### src/rtl/therm_to_bin_pipe.sv
// Two-stage thermometer-to-binary decoder with valid/ready handshakes and a saturating error counter.
// Optional macro THERM_BUBBLE_FIX_EN enables 3-input majority bubble correction ahead of the decode.
module therm_to_bin_pipe #(
  parameter int DATA_WIDTH = 8,
  localparam int BIN_W = $clog2(DATA_WIDTH + 1)
) (
  input  logic                  clk,
  input  logic                  resetn,
  input  logic [DATA_WIDTH-1:0] code_in,
  input  logic                  in_valid,
  output logic                  in_ready,
  output logic [BIN_W-1:0]      bin_out,
  output logic                  out_err,
  output logic                  out_valid,
  input  logic                  out_ready,
  output logic [7:0]            err_cnt
);

  logic                  s1_valid_reg;
  logic [DATA_WIDTH-1:0] s1_code_reg;
  logic                  s2_valid_reg;
  logic [BIN_W-1:0]      bin_reg;
  logic                  err_reg;
  logic [7:0]            err_cnt_reg;

  logic                  s1_move;
  logic [DATA_WIDTH-1:0] fixed_code;
  logic [DATA_WIDTH:0]   code_inc;
  logic [BIN_W-1:0]      pop_next;
  logic                  err_next;

  assign s1_move  = s1_valid_reg && (!s2_valid_reg || out_ready);
  assign in_ready = !s1_valid_reg || s1_move;

`ifdef THERM_BUBBLE_FIX_EN
  // Pad with a 1 below bit 0 and a 0 above the MSB so the ends vote like a clean code.
  logic [DATA_WIDTH+1:0] ext_code;
  assign ext_code = {1'b0, s1_code_reg, 1'b1};

  genvar gi;
  generate
    for (gi = 0; gi < DATA_WIDTH; gi++) begin : g_maj
      assign fixed_code[gi] = (ext_code[gi] & ext_code[gi+1]) |
                              (ext_code[gi] & ext_code[gi+2]) |
                              (ext_code[gi+1] & ext_code[gi+2]);
    end
  endgenerate
`else
  assign fixed_code = s1_code_reg;
`endif

  // A legal code is 2^k-1, so adding one clears every set bit; any overlap means a stray one.
  assign code_inc = {1'b0, fixed_code} + {{DATA_WIDTH{1'b0}}, 1'b1};
  assign err_next = (fixed_code & code_inc[DATA_WIDTH-1:0]) != '0;

  always_comb begin
    pop_next = '0;
    for (int i = 0; i < DATA_WIDTH; i++) begin
      pop_next = pop_next + BIN_W'(fixed_code[i]);
    end
  end

  always_ff @(posedge clk or negedge resetn) begin
    if (!resetn) begin
      s1_valid_reg <= 1'b0;
      s1_code_reg  <= '0;
    end else if (in_ready) begin
      s1_valid_reg <= in_valid;
      if (in_valid) begin
        s1_code_reg <= code_in;
      end
    end
  end

  always_ff @(posedge clk or negedge resetn) begin
    if (!resetn) begin
      s2_valid_reg <= 1'b0;
      bin_reg      <= '0;
      err_reg      <= 1'b0;
    end else if (s1_move) begin
      s2_valid_reg <= 1'b1;
      bin_reg      <= pop_next;
      err_reg      <= err_next;
    end else if (out_ready) begin
      s2_valid_reg <= 1'b0;
    end
  end

  always_ff @(posedge clk or negedge resetn) begin
    if (!resetn) begin
      err_cnt_reg <= 8'd0;
    end else if (s2_valid_reg && out_ready && err_reg && (err_cnt_reg != 8'hFF)) begin
      err_cnt_reg <= err_cnt_reg + 8'd1;
    end
  end

  assign out_valid = s2_valid_reg;
  assign bin_out   = bin_reg;
  assign out_err   = err_reg;
  assign err_cnt   = err_cnt_reg;

endmodule

### config.mk
export PLATFORM = asap7
export DESIGN_NAME = therm_to_bin_pipe
export DESIGN_NICKNAME = d
export VERILOG_FILES = /design/src/rtl/therm_to_bin_pipe.sv
export SDC_FILE = /design/constraint.sdc
export NUM_CORES = 1
export LEC_CHECK = 0
export ABC_AREA = 1
export BUFFER_PORTS_ARGS = -buffer_cell BUFx2_ASAP7_75t_R
export CORE_MARGIN = 1
export CORE_UTILIZATION = 50
export CORNER = BC
export CTS_BUF_LIST = BUFx4_ASAP7_75t_R
export DETAILED_ROUTE_END_ITERATION = 10
export PLACE_DENSITY = 0.8
export SYNTH_ARGS = -nofsm -noshare
export SYNTH_HDL_FRONTEND = slang
export SYNTH_SLANG_ARGS = --single-unit
### constraint.sdc
# times in ps, capacitances in fF
create_clock -name clk -period 380 [get_ports clk]
set_clock_uncertainty 15 [all_clocks]
set_input_delay 95 -clock clk [delete_from_list [all_inputs] [get_ports clk]]
set_output_delay 95 -clock clk [all_outputs]
set_load 1 [all_outputs]
# After elaboration in Yosys (flattened, before gate mapping)
# Index checks and enable logic that the tools add are counted.
# totals
elab_cells	30
inputBits	12
output_inout_bits	15
reg_bits	23
# classes
n_reduce_logical	11
addsub	9
mux	2
n_eq_ne	1
bitwise_logic	1
# op_table
cell	count
$add A4 B1 Y4	4
$add A8 B1 Y8 const B	2
$and A8 B8 Y8	1
$ne A8 B8 Y1 const B	1
$reduce_bool A8 Y1	1
$add A3 B1 Y4	1
$logic_and A1 B1 Y1	4
$add A2 B1 Y3	1
$add A1 B1 Y2	1
$logic_not A1 Y1	2
$logic_or A1 B1 Y1	2
$mux W1	2
$reduce_and A2 Y1	1
$reduce_bool A2 Y1	1

# Logic depth before layout (Yosys ltp)
# Gate-level depths: netlist of the first run.
# logic_depth
ltp_word	7
mapped_depth	10
ltp_nobuf	10

# Worst setup path after synthesis of the first run
# No wires, ideal clock.
# synth_timing
path_type	flip-flop to flip-flop
from	reg s1_code_reg[1] (netlist: fixed_code[1])
to	reg bin_reg[3] (netlist: bin_out[3])
period_less_slack_ps	324.3
n_path_buf	0
arrival_time_ps	294.6
setup_ps	14.7
path_stages_with_launch	11
t_required_ps	350.3
path_slack_ps	55.7
cell_sequence	DFFASRHQNx1 INVx1 FAx1 FAx1 FAx1 INVx1 FAx1 INVx1 AND3x1 AO21x1 OA21x2
# synth_via
elab_chain_cells	7
# synth_lines
item	line	text
start, declared	20	logic [DATA_WIDTH-1:0] s1_code_reg;
start signal, assigned	70	s1_code_reg <= code_in;
$add A1 B1 Y2	59	pop_next = pop_next + BIN_W'(fixed_code[i]);
$add A2 B1 Y3	59	
$add A3 B1 Y4	59	
$add A4 B1 Y4 (4 in a row)	59	
end signal, assigned	82	bin_reg <= pop_next;
end, declared	22	logic [BIN_W-1:0] bin_reg;
# Every way passes these cells.
# A chain may end at the register's enable or synchronous reset.

# Final worst setup path of the first run
# layout_timing
from	reg s1_code_reg[3] (netlist: fixed_code[3])
to	reg bin_reg[3] (netlist: bin_out[3])
# layout_via
elab_chain_cells	5
# layout_lines
item	line
$add A3 B1 Y4	59
$add A4 B1 Y4 (4 in a row)	59
# Every way passes these cells.

==> summary.md, run 1 <==
| Metric | Value |
|---|---|
| Register area share after synthesis | 42.5% |
| Crit path time final | 349 ps |
| Critical path endpoint | bin_out[3]$_DFFE_PN0P_ |
| Clock slew at reported path FFs | just under 20 ps |
| GRT Total Usage | 5.93% |
| Port-buffer cells | 26 |
| Mapped Area | 20.5 um^2 |
| Dpl cells | 231 |
| Layout area overhead | 20.1% |
| Max-slew violation count | 0 |
| DR iter-0 viols | 3 |
| Die H | 8.41 um |
| Max Freq | 2870 MHz |
| Die Wd | between 8 and 9 um |
| LEAKAGE | 11.4 nW |
| Seq cells post-synth | 23 |
| Layout cell share with drive strength beyond 1 | 27.0% |
| Tcrit/Tclk final | between 90% and 100% |
| Ports | 27 |
| Worst endpoint required time | 393 ps |
| Slew HR | 75.6% |
| HPWL after DPL | 261 um |
| Synth top area share | between 40% and 50% |
| CTS tree | done |
| Diode count | 0 |
| Worst R2R Setup Slack | 31 ps |
| Post-route antenna net violation count | 0 |
| WL final | around 320 um |
| First-pass GRT wire length | 528 um |
| Slew @ Worst Pin | 78.1 ps |
| Via Count | around 1300 |
| Crit Path Category | reg -> reg |
| Setup ws final | about 31 ps |
| Longest Clk Path Bufs | 2 |
| Buffer count from post-CTS setup fixing | 0 |
| Root Buffer | BUFx4 |
| Max cap viols | 0 |
| GP Congestion | 0.496 |
| Setup TNS | 0 ps |
| Vias in the first global route | between 1000 and 1500 |
| H-tree depth | 1 |
| Async set-or-reset flop fraction in the synthesized netlist | 100% |
| Critical Path End Type | flop |
| CTS Buf Count | 3 |
| Pwr dens | 16700 nW/um^2 |
| Core ar. | between 30 and 40 um^2 |
| Min-Delay Path Class | reg -> reg |
| Most common cell after layout, fill and taps aside | INVx1 |
| Setup crit start kind | flop |
| Critical R2R Capture | bin_out[3]$_DFFE_PN0P_ |
| Commonest cells after routing, fill and taps aside | INVx1, BUFx2, DFFASRHQNx1, TIEHIx1, OAI21x1 |
| R2R cell count | 10 |
| # resized after CTS | 0 |
| CTS Hold Bufs | 0 |
| DR pass1 iterations | 2 |
| Crit Path Max Fanout | 4 |
| Synth warn | 1 |
| CP Launch Point | fixed_code[3]$_DFFE_PN0P_ |
| Arr. time, crit path | 362 ps |
| Worst vdd ir | 4.69 mV |
| Hold Fails Final Rpt | 0 |
| Non-Filler Instances | 235 |
| Synth cell types | 30 |
| Top post-synthesis cells by area | DFFASRHQNx1, OAI21x1, INVx1 |
| Mean Syn Cell Area | 0.147 um^2 |
| Largest net degree at the start of global routing | 24 |
| Detailed-route vias per instance | 5.46 |
| Drt drc | 0 |
| Sink Count | 23 |
| DP Worst Slack | 35.3 ps |
| RSZ-0062 raised after global routing | false |
| Wirelength per Cell | 1.35 um |
| Final setup vio count | 0 |
| Fillers | between 200 and 250 |
| Outcome | completed |
| Syn Inst Count | 140 |
| Critical R2R Launch | fixed_code[3]$_DFFE_PN0P_ |
| Die Footprint | 70.6 um^2 |
| Nets | 206 |
| FP Rows | 23 |
| Remaining global-route overflow | 0 |
| Biggest area consumer among synthesized cells | DFFASRHQNx1 |
| Top_reg_cell synth | DFFASRHQNx1 |
| Worst skew pair latency | 40 ps |
| Initial Utilization | 51.8% |
==> layer usage <==
metal / wire length, um / GRT usage (%) / vias up
M7: 0 / 0 / -
M3: 165 / 12.5 / 50
M6: 0 / 0 / 0
M5: 13 / 2.21 / 0
M2: 115 / 12.3 / 720
M1: - / - / 497
M4: 22 / 1.92 / 16
==> area by class of cell <==
type | count | area (um^2) | area share (%)
Timing Repair Buffer | 26 | 1.90 | 7.69
Inverter | 30 | 1.39 | 5.62
Clock buffer | 3 | 0.306 | 1.24
Multi-Input combinational cell | 83 | 9.93 | 40.3
Tie cell | 23 | 1.01 | 4.08
Clock inverter | 1 | 0.0583 | 0.237
Tap cell | 46 | 1.34 | 5.44
Sequential cell | 23 | 8.72 | 35.4
==> worst min path at each step <==
stage	startpoint	endpoint	slack, ps	cells past startpoint
after floorplan	fixed_code[4]$_DFFE_PN0P_	fixed_code[4]$_DFFE_PN0P_	22	1
after CTS	fixed_code[7]$_DFFE_PN0P_	fixed_code[7]$_DFFE_PN0P_	24	1
after detailed placement	fixed_code[7]$_DFFE_PN0P_	fixed_code[7]$_DFFE_PN0P_	23	1
final	fixed_code[7]$_DFFE_PN0P_	fixed_code[7]$_DFFE_PN0P_	24	1
after global routing	fixed_code[7]$_DFFE_PN0P_	fixed_code[7]$_DFFE_PN0P_	25	1
after global placement	fixed_code[4]$_DFFE_PN0P_	fixed_code[4]$_DFFE_PN0P_	23	1
==> power by group <==
part	leakage (nW)	switching (W)	internal, W
Combinational	8.52	0.000111	0.000100
Clock	0.261	0.0000283	0.0000199
Sequential	2.65	0.0000355	0.000116
Total	11.4	0.000175	0.000236
==> kinds of logic (layout without fill, tap and decap cells) <==
kind of cell	after synthesis	after routing	synth area share [%]
DFF	23	23	42.5
other	1	23	0.213
buffers and inverters	33	60	8.88
and+or+nand+nor	43	43	22.9
AOI/OAI and AO/OA	30	30	16.8
adders and majority gates	4	4	3.98
xor gates and xnor gates	6	6	4.76
==> through the flow <==
step / hold slack (ps) / total power [W] / instance area (um^2) / utilization, %
2_1_floorplan: 21.9 / 0.000331 / 21.5 / -
3_3_place_gp: 23.1 / 0.000360 / 24.3 / 61.3
3_5_place_dp: 23.5 / 0.000366 / 24.3 / 61.3
4_1_cts: 23.6 / 0.000413 / 24.6 / 62.3
5_1_grt: 24.9 / 0.000426 / 24.6 / 62.3
6_report: 23.7 / 0.000410 / 24.6 / 62.3
==> critical path: stages, from the launching register on <==
cell         delay, ps
DFFASRHQNx1         57
INVx1               16
FAx1                45
FAx1                55
FAx1                24
INVx1               15
FAx1                33
INVx1               13
AND3x1              26
AO21x1              19
OA21x2              17
==> synth_stat cells (4+ instances only) <==
cell	count
INVx1	27
NAND2x1	12
NOR3x1	5
OAI21x1	14
NAND2x2	4
FAx1	4
AO21x1	6
NOR2x1	10
XOR2x2	4
DFFASRHQNx1	23
Power figures use the tool's default switching activity.
==> run 2: changes to the inputs <==
--- a/config.mk
+++ b/config.mk
@@ -15,2 +15,3 @@
 export PLACE_DENSITY = 0.8
+export SLEW_MARGIN = 25
 export SYNTH_ARGS = -nofsm -noshare
==> constraint.sdc (replaced) <==
# times in ps, capacitances in fF
create_clock -name clk -period 380 [get_ports clk]
set_clock_uncertainty 15 [all_clocks]
set_input_delay 19 -clock clk [delete_from_list [all_inputs] [get_ports clk]]
set_output_delay 19 -clock clk [all_outputs]
set_load 1 [all_outputs]
==> run 2 against run 1 <==
Against the previous run: total power rose by 1.7%; routed wire length is 5.4% higher; sequential share of layout area decreased by 2.6 points; utilization increased by 5.0 points; highest routed layer unchanged.
==> summary.md, run 2 (synthesis results as in run 1) <==
| Metric | Value |
|---|---|
| Outcome | completed |
| Max Freq | 2860 MHz |
| Die Wd | about 8.4 um |
| Initial Utilization | between 50 and 60% |
| Worst vdd ir | roughly 4.8 mV |
| Root Buffer | BUFx4 |
| Hold Fails Final Rpt | 0 |
| Slew @ Worst Pin | 77.6 ps |
| Fin util | 67.2% |
| GP Congestion | 0.496 |
| Worst skew pair latency | roughly 40 ps |
| RSZ-0062 raised after global routing | false |
| Core ar. | 39.6 um^2 |
| Diode count | 0 |
| FP Rows | 23 |
| Slew HR | 75.7% |
| Max cap viols | 0 |
| Layout area overhead | 29.7% |
| Post-route antenna net violation count | 0 |
| First-pass GRT wire length | 576 um |
| Cell repeated most along the worst path | FAx1 |
| Psw | approximately 0.00018 W |
| Layout cell share with drive strength beyond 1 | 36.1% |
| Sink Count | 23 |
| CP peak stage delay | ~55 ps |
| Dpl cells | 231 |
| # resized after CTS | 0 |
| HPWL after DPL | 261 um |
| Die Footprint | 70.6 um^2 |
| CTS tree | done |
| Arr. time, crit path | 363 ps |
| Critical path cell sequence | INVx1, FAx1, FAx1, FAx1, INVx1, FAx1, INVx1, AND3x1, AO21x1, OA21x2 |
| Final setup vio count | 0 |
| Power share of the combinational group | between 50% and 60% |
| Tcrit/Tclk final | 91.9% |
| Clock group share of total power | 11.6% |
| Switch share | 42.3% |
| Wirelength per Cell | approximately 1.3 um |
| Setup TNS | 0 ps |
| Critical Path End Type | flop |
| CP max-delay cell | FAx1 |
| Crit Path Category | reg -> reg |
| Worst Path Buf+Inv | 3 |
| Post-Place Cell Area | 24.3 um^2 |
| Via Count | around 1400 |
| Drt drc | 0 |
| WL final | 334 um |
| DR iter-0 viols | 1 |
| Pwr dens | 15700 nW/um^2 |
| GRT Total Usage | 6.39% |
| Port-buffer cells | 26 |
| Max-slew violation count | 0 |
| Commonest cells after routing, fill and taps aside | BUFx2, INVx1, DFFASRHQNx1, TIEHIx1, OAI21x1 |
| Setup crit start kind | flop |
| Largest net degree at the start of global routing | 24 |
| Non-Filler Instances | 262 |
| CTS Buf Count | 3 |
| Post-route cell area | approximately 27 um^2 |
| Die H | between 8 and 9 um |
| Sequential cell fraction of total power | 36.3% |
| Clock slew at reported path FFs | 19 ps |
| Ports | 27 |
| LEAKAGE | about 13 nW |
| Nets | 233 |
| Crit path time final | 349 ps |
| Vias in the first global route | 1402 |
| Min-Delay Path Class | in -> reg |
| H-tree depth | 1 |
| DR pass1 iterations | 2 |
| Remaining global-route overflow | 0 |
| Crit Path Max Fanout | 3 |
| Detailed-route vias per instance | 5.28 |
| Worst endpoint required time | 394 ps |
| P_int | roughly 0.00024 W |
| CP delay by family, top | adder cells |
| Total power | 0.000417 W |
| Most common cell after layout, fill and taps aside | BUFx2 |
| Longest Clk Path Bufs | 2 |
==> run 2: worst paths after layout <==
path                            slack (ps)                       from                        end  cells after the start
worst min-delay path                  0.05                 code_in[3]  fixed_code[3]$_DFFE_PN0P_                      5
worst max register to register          31  fixed_code[1]$_DFFE_PN0P_     bin_out[3]$_DFFE_PN0P_                     10
worst max-delay path                    31  fixed_code[1]$_DFFE_PN0P_     bin_out[3]$_DFFE_PN0P_                     10
min in group asynchronous                6                     resetn     err_cnt[6]$_DFFE_PN0P_                      4
max in group asynchronous              327                     resetn  fixed_code[2]$_DFFE_PN0P_                      4
worst min register to register          24  fixed_code[4]$_DFFE_PN0P_  fixed_code[4]$_DFFE_PN0P_                      1
==> run 2: metrics by stage <==
step | setup slack (ps) | hold slack [ps]
after floorplan | 55.7 | -12.9
after global placement | 48.7 | 16.5
after detailed placement | 35.3 | 16.8
after CTS | 30.9 | 0.0608
after global routing | 16.6 | 1.22
final | 30.9 | 0.0542
==> run 2: repair_timing <==
item | 4_1_cts | 5_1_grt
hold buffers | 27 | 0
setup endpoints to repair | 0 | 0
setup buffers | 0 | 0
endpoints found under the hold margin | 34 | 0
==> run 2: per-layer routing <==
layer,GRT usage (%),vias up,wire [um]
M7,0,-,0
M6,0,0,0
M5,1.95,0,11
M4,2.16,16,27
M3,14.4,58,180
M2,12.6,758,114
M1,-,551,-
==> run 2: worst register-to-register path, delay by kind of cell (launching register included) <==
family | cells | stage delay (ps)
and+or+nand+nor | 1 | 26
DFF | 1 | 52
buffers and inverters | 3 | 49
adders and majority gates | 4 | 160
AOI/OAI and AO/OA | 2 | 36
==> run 2: area by class of cell <==
| type | count | area (um^2) |
|---|---|---|
| clock buffer | 3 | 0.306 |
| clock inverter | 1 | 0.0583 |
| fill | 225 | 13.0 |
| inverter | 30 | 1.39 |
| multi-input combinational | 83 | 9.93 |
| sequential | 23 | 8.72 |
| tap | 46 | 1.34 |
| tie | 23 | 1.01 |
| timing repair buffer | 53 | 3.86 |
==> run 2: power by group through the flow <==
| stage | registers [W] | logic, W | clock network (W) |
|---|---|---|---|
| after floorplan | 0.000145 | 0.000186 | 0 |
| after global placement | 0.000153 | 0.000207 | 0 |
| after detailed placement | 0.000154 | 0.000212 | 0 |
| after CTS | 0.000152 | 0.000219 | 0.0000484 |
| after global routing | 0.000154 | 0.000228 | 0.0000503 |
| final | 0.000152 | 0.000218 | 0.0000483 |
==> run 3: changes to the inputs <==
Settings changed: CORE_UTILIZATION 50 to 45, PLACE_DENSITY 0.8 to 0.75.
==> run 3 against run 2 <==
Against the previous run: final cell count up 1.5%; first-iteration DRC count grew to 18 times the previous value; total power down 0.42%; non-clock buffer count increased by 2; routed wire length fell by 3.9%; clock power up 1%; maximum frequency up 3.0%; critical path depth is the same; highest routed layer unchanged.
==> summary.md, run 3 (synthesis results as in run 1) <==
| Metric | Value |
|---|---|
| Root Buffer | BUFx4 |
| Critical Path End Type | flop |
| Max-slew violation count | 0 |
| Worst R2R Setup Slack | between 40 and 50 ps |
| Buffer count from post-CTS setup fixing | 0 |
| Clock group share of total power | 11.8% |
| CP Launch Point | fixed_code[1]$_DFFE_PN0P_ |
| First-pass GRT wire length | 580 um |
| Drt drc | 0 |
| DR iter-0 viols | 18 |
| LEAKAGE | 12.9 nW |
| Die Wd | ~8.8 um |
| Total power | 0.000416 W |
| Arr. time, crit path | 352 ps |
| Die Footprint | 76.6 um^2 |
| R2R cell count | 10 |
| Fin util | between 60% and 70% |
| Max cap viols | 0 |
| Layout area overhead | 30.7% |
| Power share of the combinational group | 51.8% |
| Setup crit start kind | flop |
| Final setup vio count | 0 |
| GP Congestion | approximately 0.48 |
| Sequential cell fraction of total power | approximately 37% |
| Die H | 8.75 um |
| Worst skew pair latency | 40 ps |
| H-tree depth | 1 |
| Diode count | 0 |
| Hold Fails Final Rpt | 0 |
| Remaining global-route overflow | 0 |
| Tcrit/Tclk final | a little under 90% |
| WL final | 321 um |
| Commonest cells after routing, fill and taps aside | BUFx2, INVx1, DFFASRHQNx1, TIEHIx1, OAI21x1 |
| Critical path endpoint | bin_out[3]$_DFFE_PN0P_ |
| Initial Utilization | 47.3% |
| Most common cell after layout, fill and taps aside | BUFx2 |
| Pwr dens | 15500 nW/um^2 |
| P_int | 0.000241 W |
| Detailed-route vias per instance | roughly 5.2 |
| Min-Delay Path Class | in -> reg |
| WHS Path Cells | 5 |
| RSZ-0062 raised after global routing | false |
| Core ar. | roughly 43 um^2 |
| Max Freq | 2950 MHz |
| Crit Path Category | reg -> reg |
| Slew @ Worst Pin | 79.6 ps |
| Critical R2R Capture | bin_out[3]$_DFFE_PN0P_ |
| Crit path time final | 339 ps |
| Layout cell share with drive strength beyond 1 | 36.7% |
| Post-route antenna net violation count | 0 |
| DR pass1 iterations | 2 |
| Switch share | 42.0% |
| Crit Path Max Fanout | 3 |
| Ports | 27 |
| HPWL after DPL | 250 um |
| Slew HR | between 70% and 80% |
| Critical R2R Launch | fixed_code[1]$_DFFE_PN0P_ |
| Worst vdd ir | 3.35 mV |
| Outcome | completed |
| Clock slew at reported path FFs | 19 ps |
| Worst endpoint required time | between 300 and 400 ps |
| FP Rows | 24 |
| Wirelength per Cell | 1.21 um |
| Via Count | 1382 |
| Longest Clk Path Bufs | 2 |
| Sink Count | 23 |
| Dpl cells | 233 |
| CTS tree | done |
| Nets | around 240 |
| Largest net degree at the start of global routing | 24 |
| Non-Filler Instances | 266 |
| CTS Buf Count | 3 |
| Vias in the first global route | about 1400 |
| Psw | 0.000175 W |
| Fillers | 240 |
| Setup TNS | 0 ps |
| GRT Total Usage | ~5.7% |
| Port-buffer cells | 26 |
[run 3: cell types whose count changed in the layout (fill, tap and decap cells not counted), sizes merged]
cell,change
BUF,+2
[run 3: routing by layer]
metal  vias up  wire [um]  GRT usage (%)
M5           0         17           2.75
M4          16         23           1.23
M7           -          0              0
M6           0          0              0
M1         554          -              -
M2         742        120           11.9
M3          70        160           12.0
[run 3: layout make-up]
type | instances | area [um^2] | share of cell area [%]
multi-input combinational | 83 | 9.93 | 37.0
timing repair buffer | 55 | 4.01 | 15.0
clock buffer | 3 | 0.306 | 1.14
inverter | 30 | 1.39 | 5.17
tap | 48 | 1.40 | 5.22
tie | 23 | 1.01 | 3.75
clock inverter | 1 | 0.0583 | 0.218
sequential | 23 | 8.72 | 32.5
[run 3: how the worst min path moves through the flow]
stage	slack, ps	end	from
final	0.4	fixed_code[0]$_DFFE_PN0P_	code_in[0]
after global routing	0.7	fixed_code[1]$_DFFE_PN0P_	code_in[1]
after CTS	0.2	fixed_code[0]$_DFFE_PN0P_	code_in[0]
after detailed placement	17	err_cnt[0]$_DFFE_PN0P_	resetn
after global placement	16	err_cnt[0]$_DFFE_PN0P_	resetn
after floorplan	-13	bin_out[0]$_DFFE_PN0P_	resetn
[run 3: critical path: stages (launching register included)]
cell	delay, ps
DFFASRHQNx1	51
INVx1	20
FAx1	45
FAx1	53
FAx1	24
INVx1	14
FAx1	31
INVx1	13
AND3x1	26
AO21x1	19
OA21x2	17
[run 3: repair_timing]
item                      CTS  global route
hold buffers               29             0
hold endpoints to repair   33             0
resized for setup           0             0
[run 3: per-stage QoR]
| stage | instance area (um^2) | hold WS, ps | setup WS [ps] |
|---|---|---|---|
| after floorplan | 21.5 | -12.9 | 55.7 |
| after global placement | 24.3 | 16.3 | 48.0 |
| after detailed placement | 24.3 | 16.7 | 42.5 |
| after CTS | 26.8 | 0.187 | 39.1 |
| after global routing | 26.8 | 0.739 | 29.2 |
| final | 26.8 | 0.370 | 41.0 |
[run 3: power groups by stage]
stage	registers [W]	logic (W)	clock network, W
floorplan	0.000145	0.000186	0
global placement	0.000154	0.000207	0
finish	0.000152	0.000215	0.0000489
global route	0.000154	0.000227	0.0000510
CTS	0.000152	0.000217	0.0000492
detailed placement	0.000154	0.000210	0
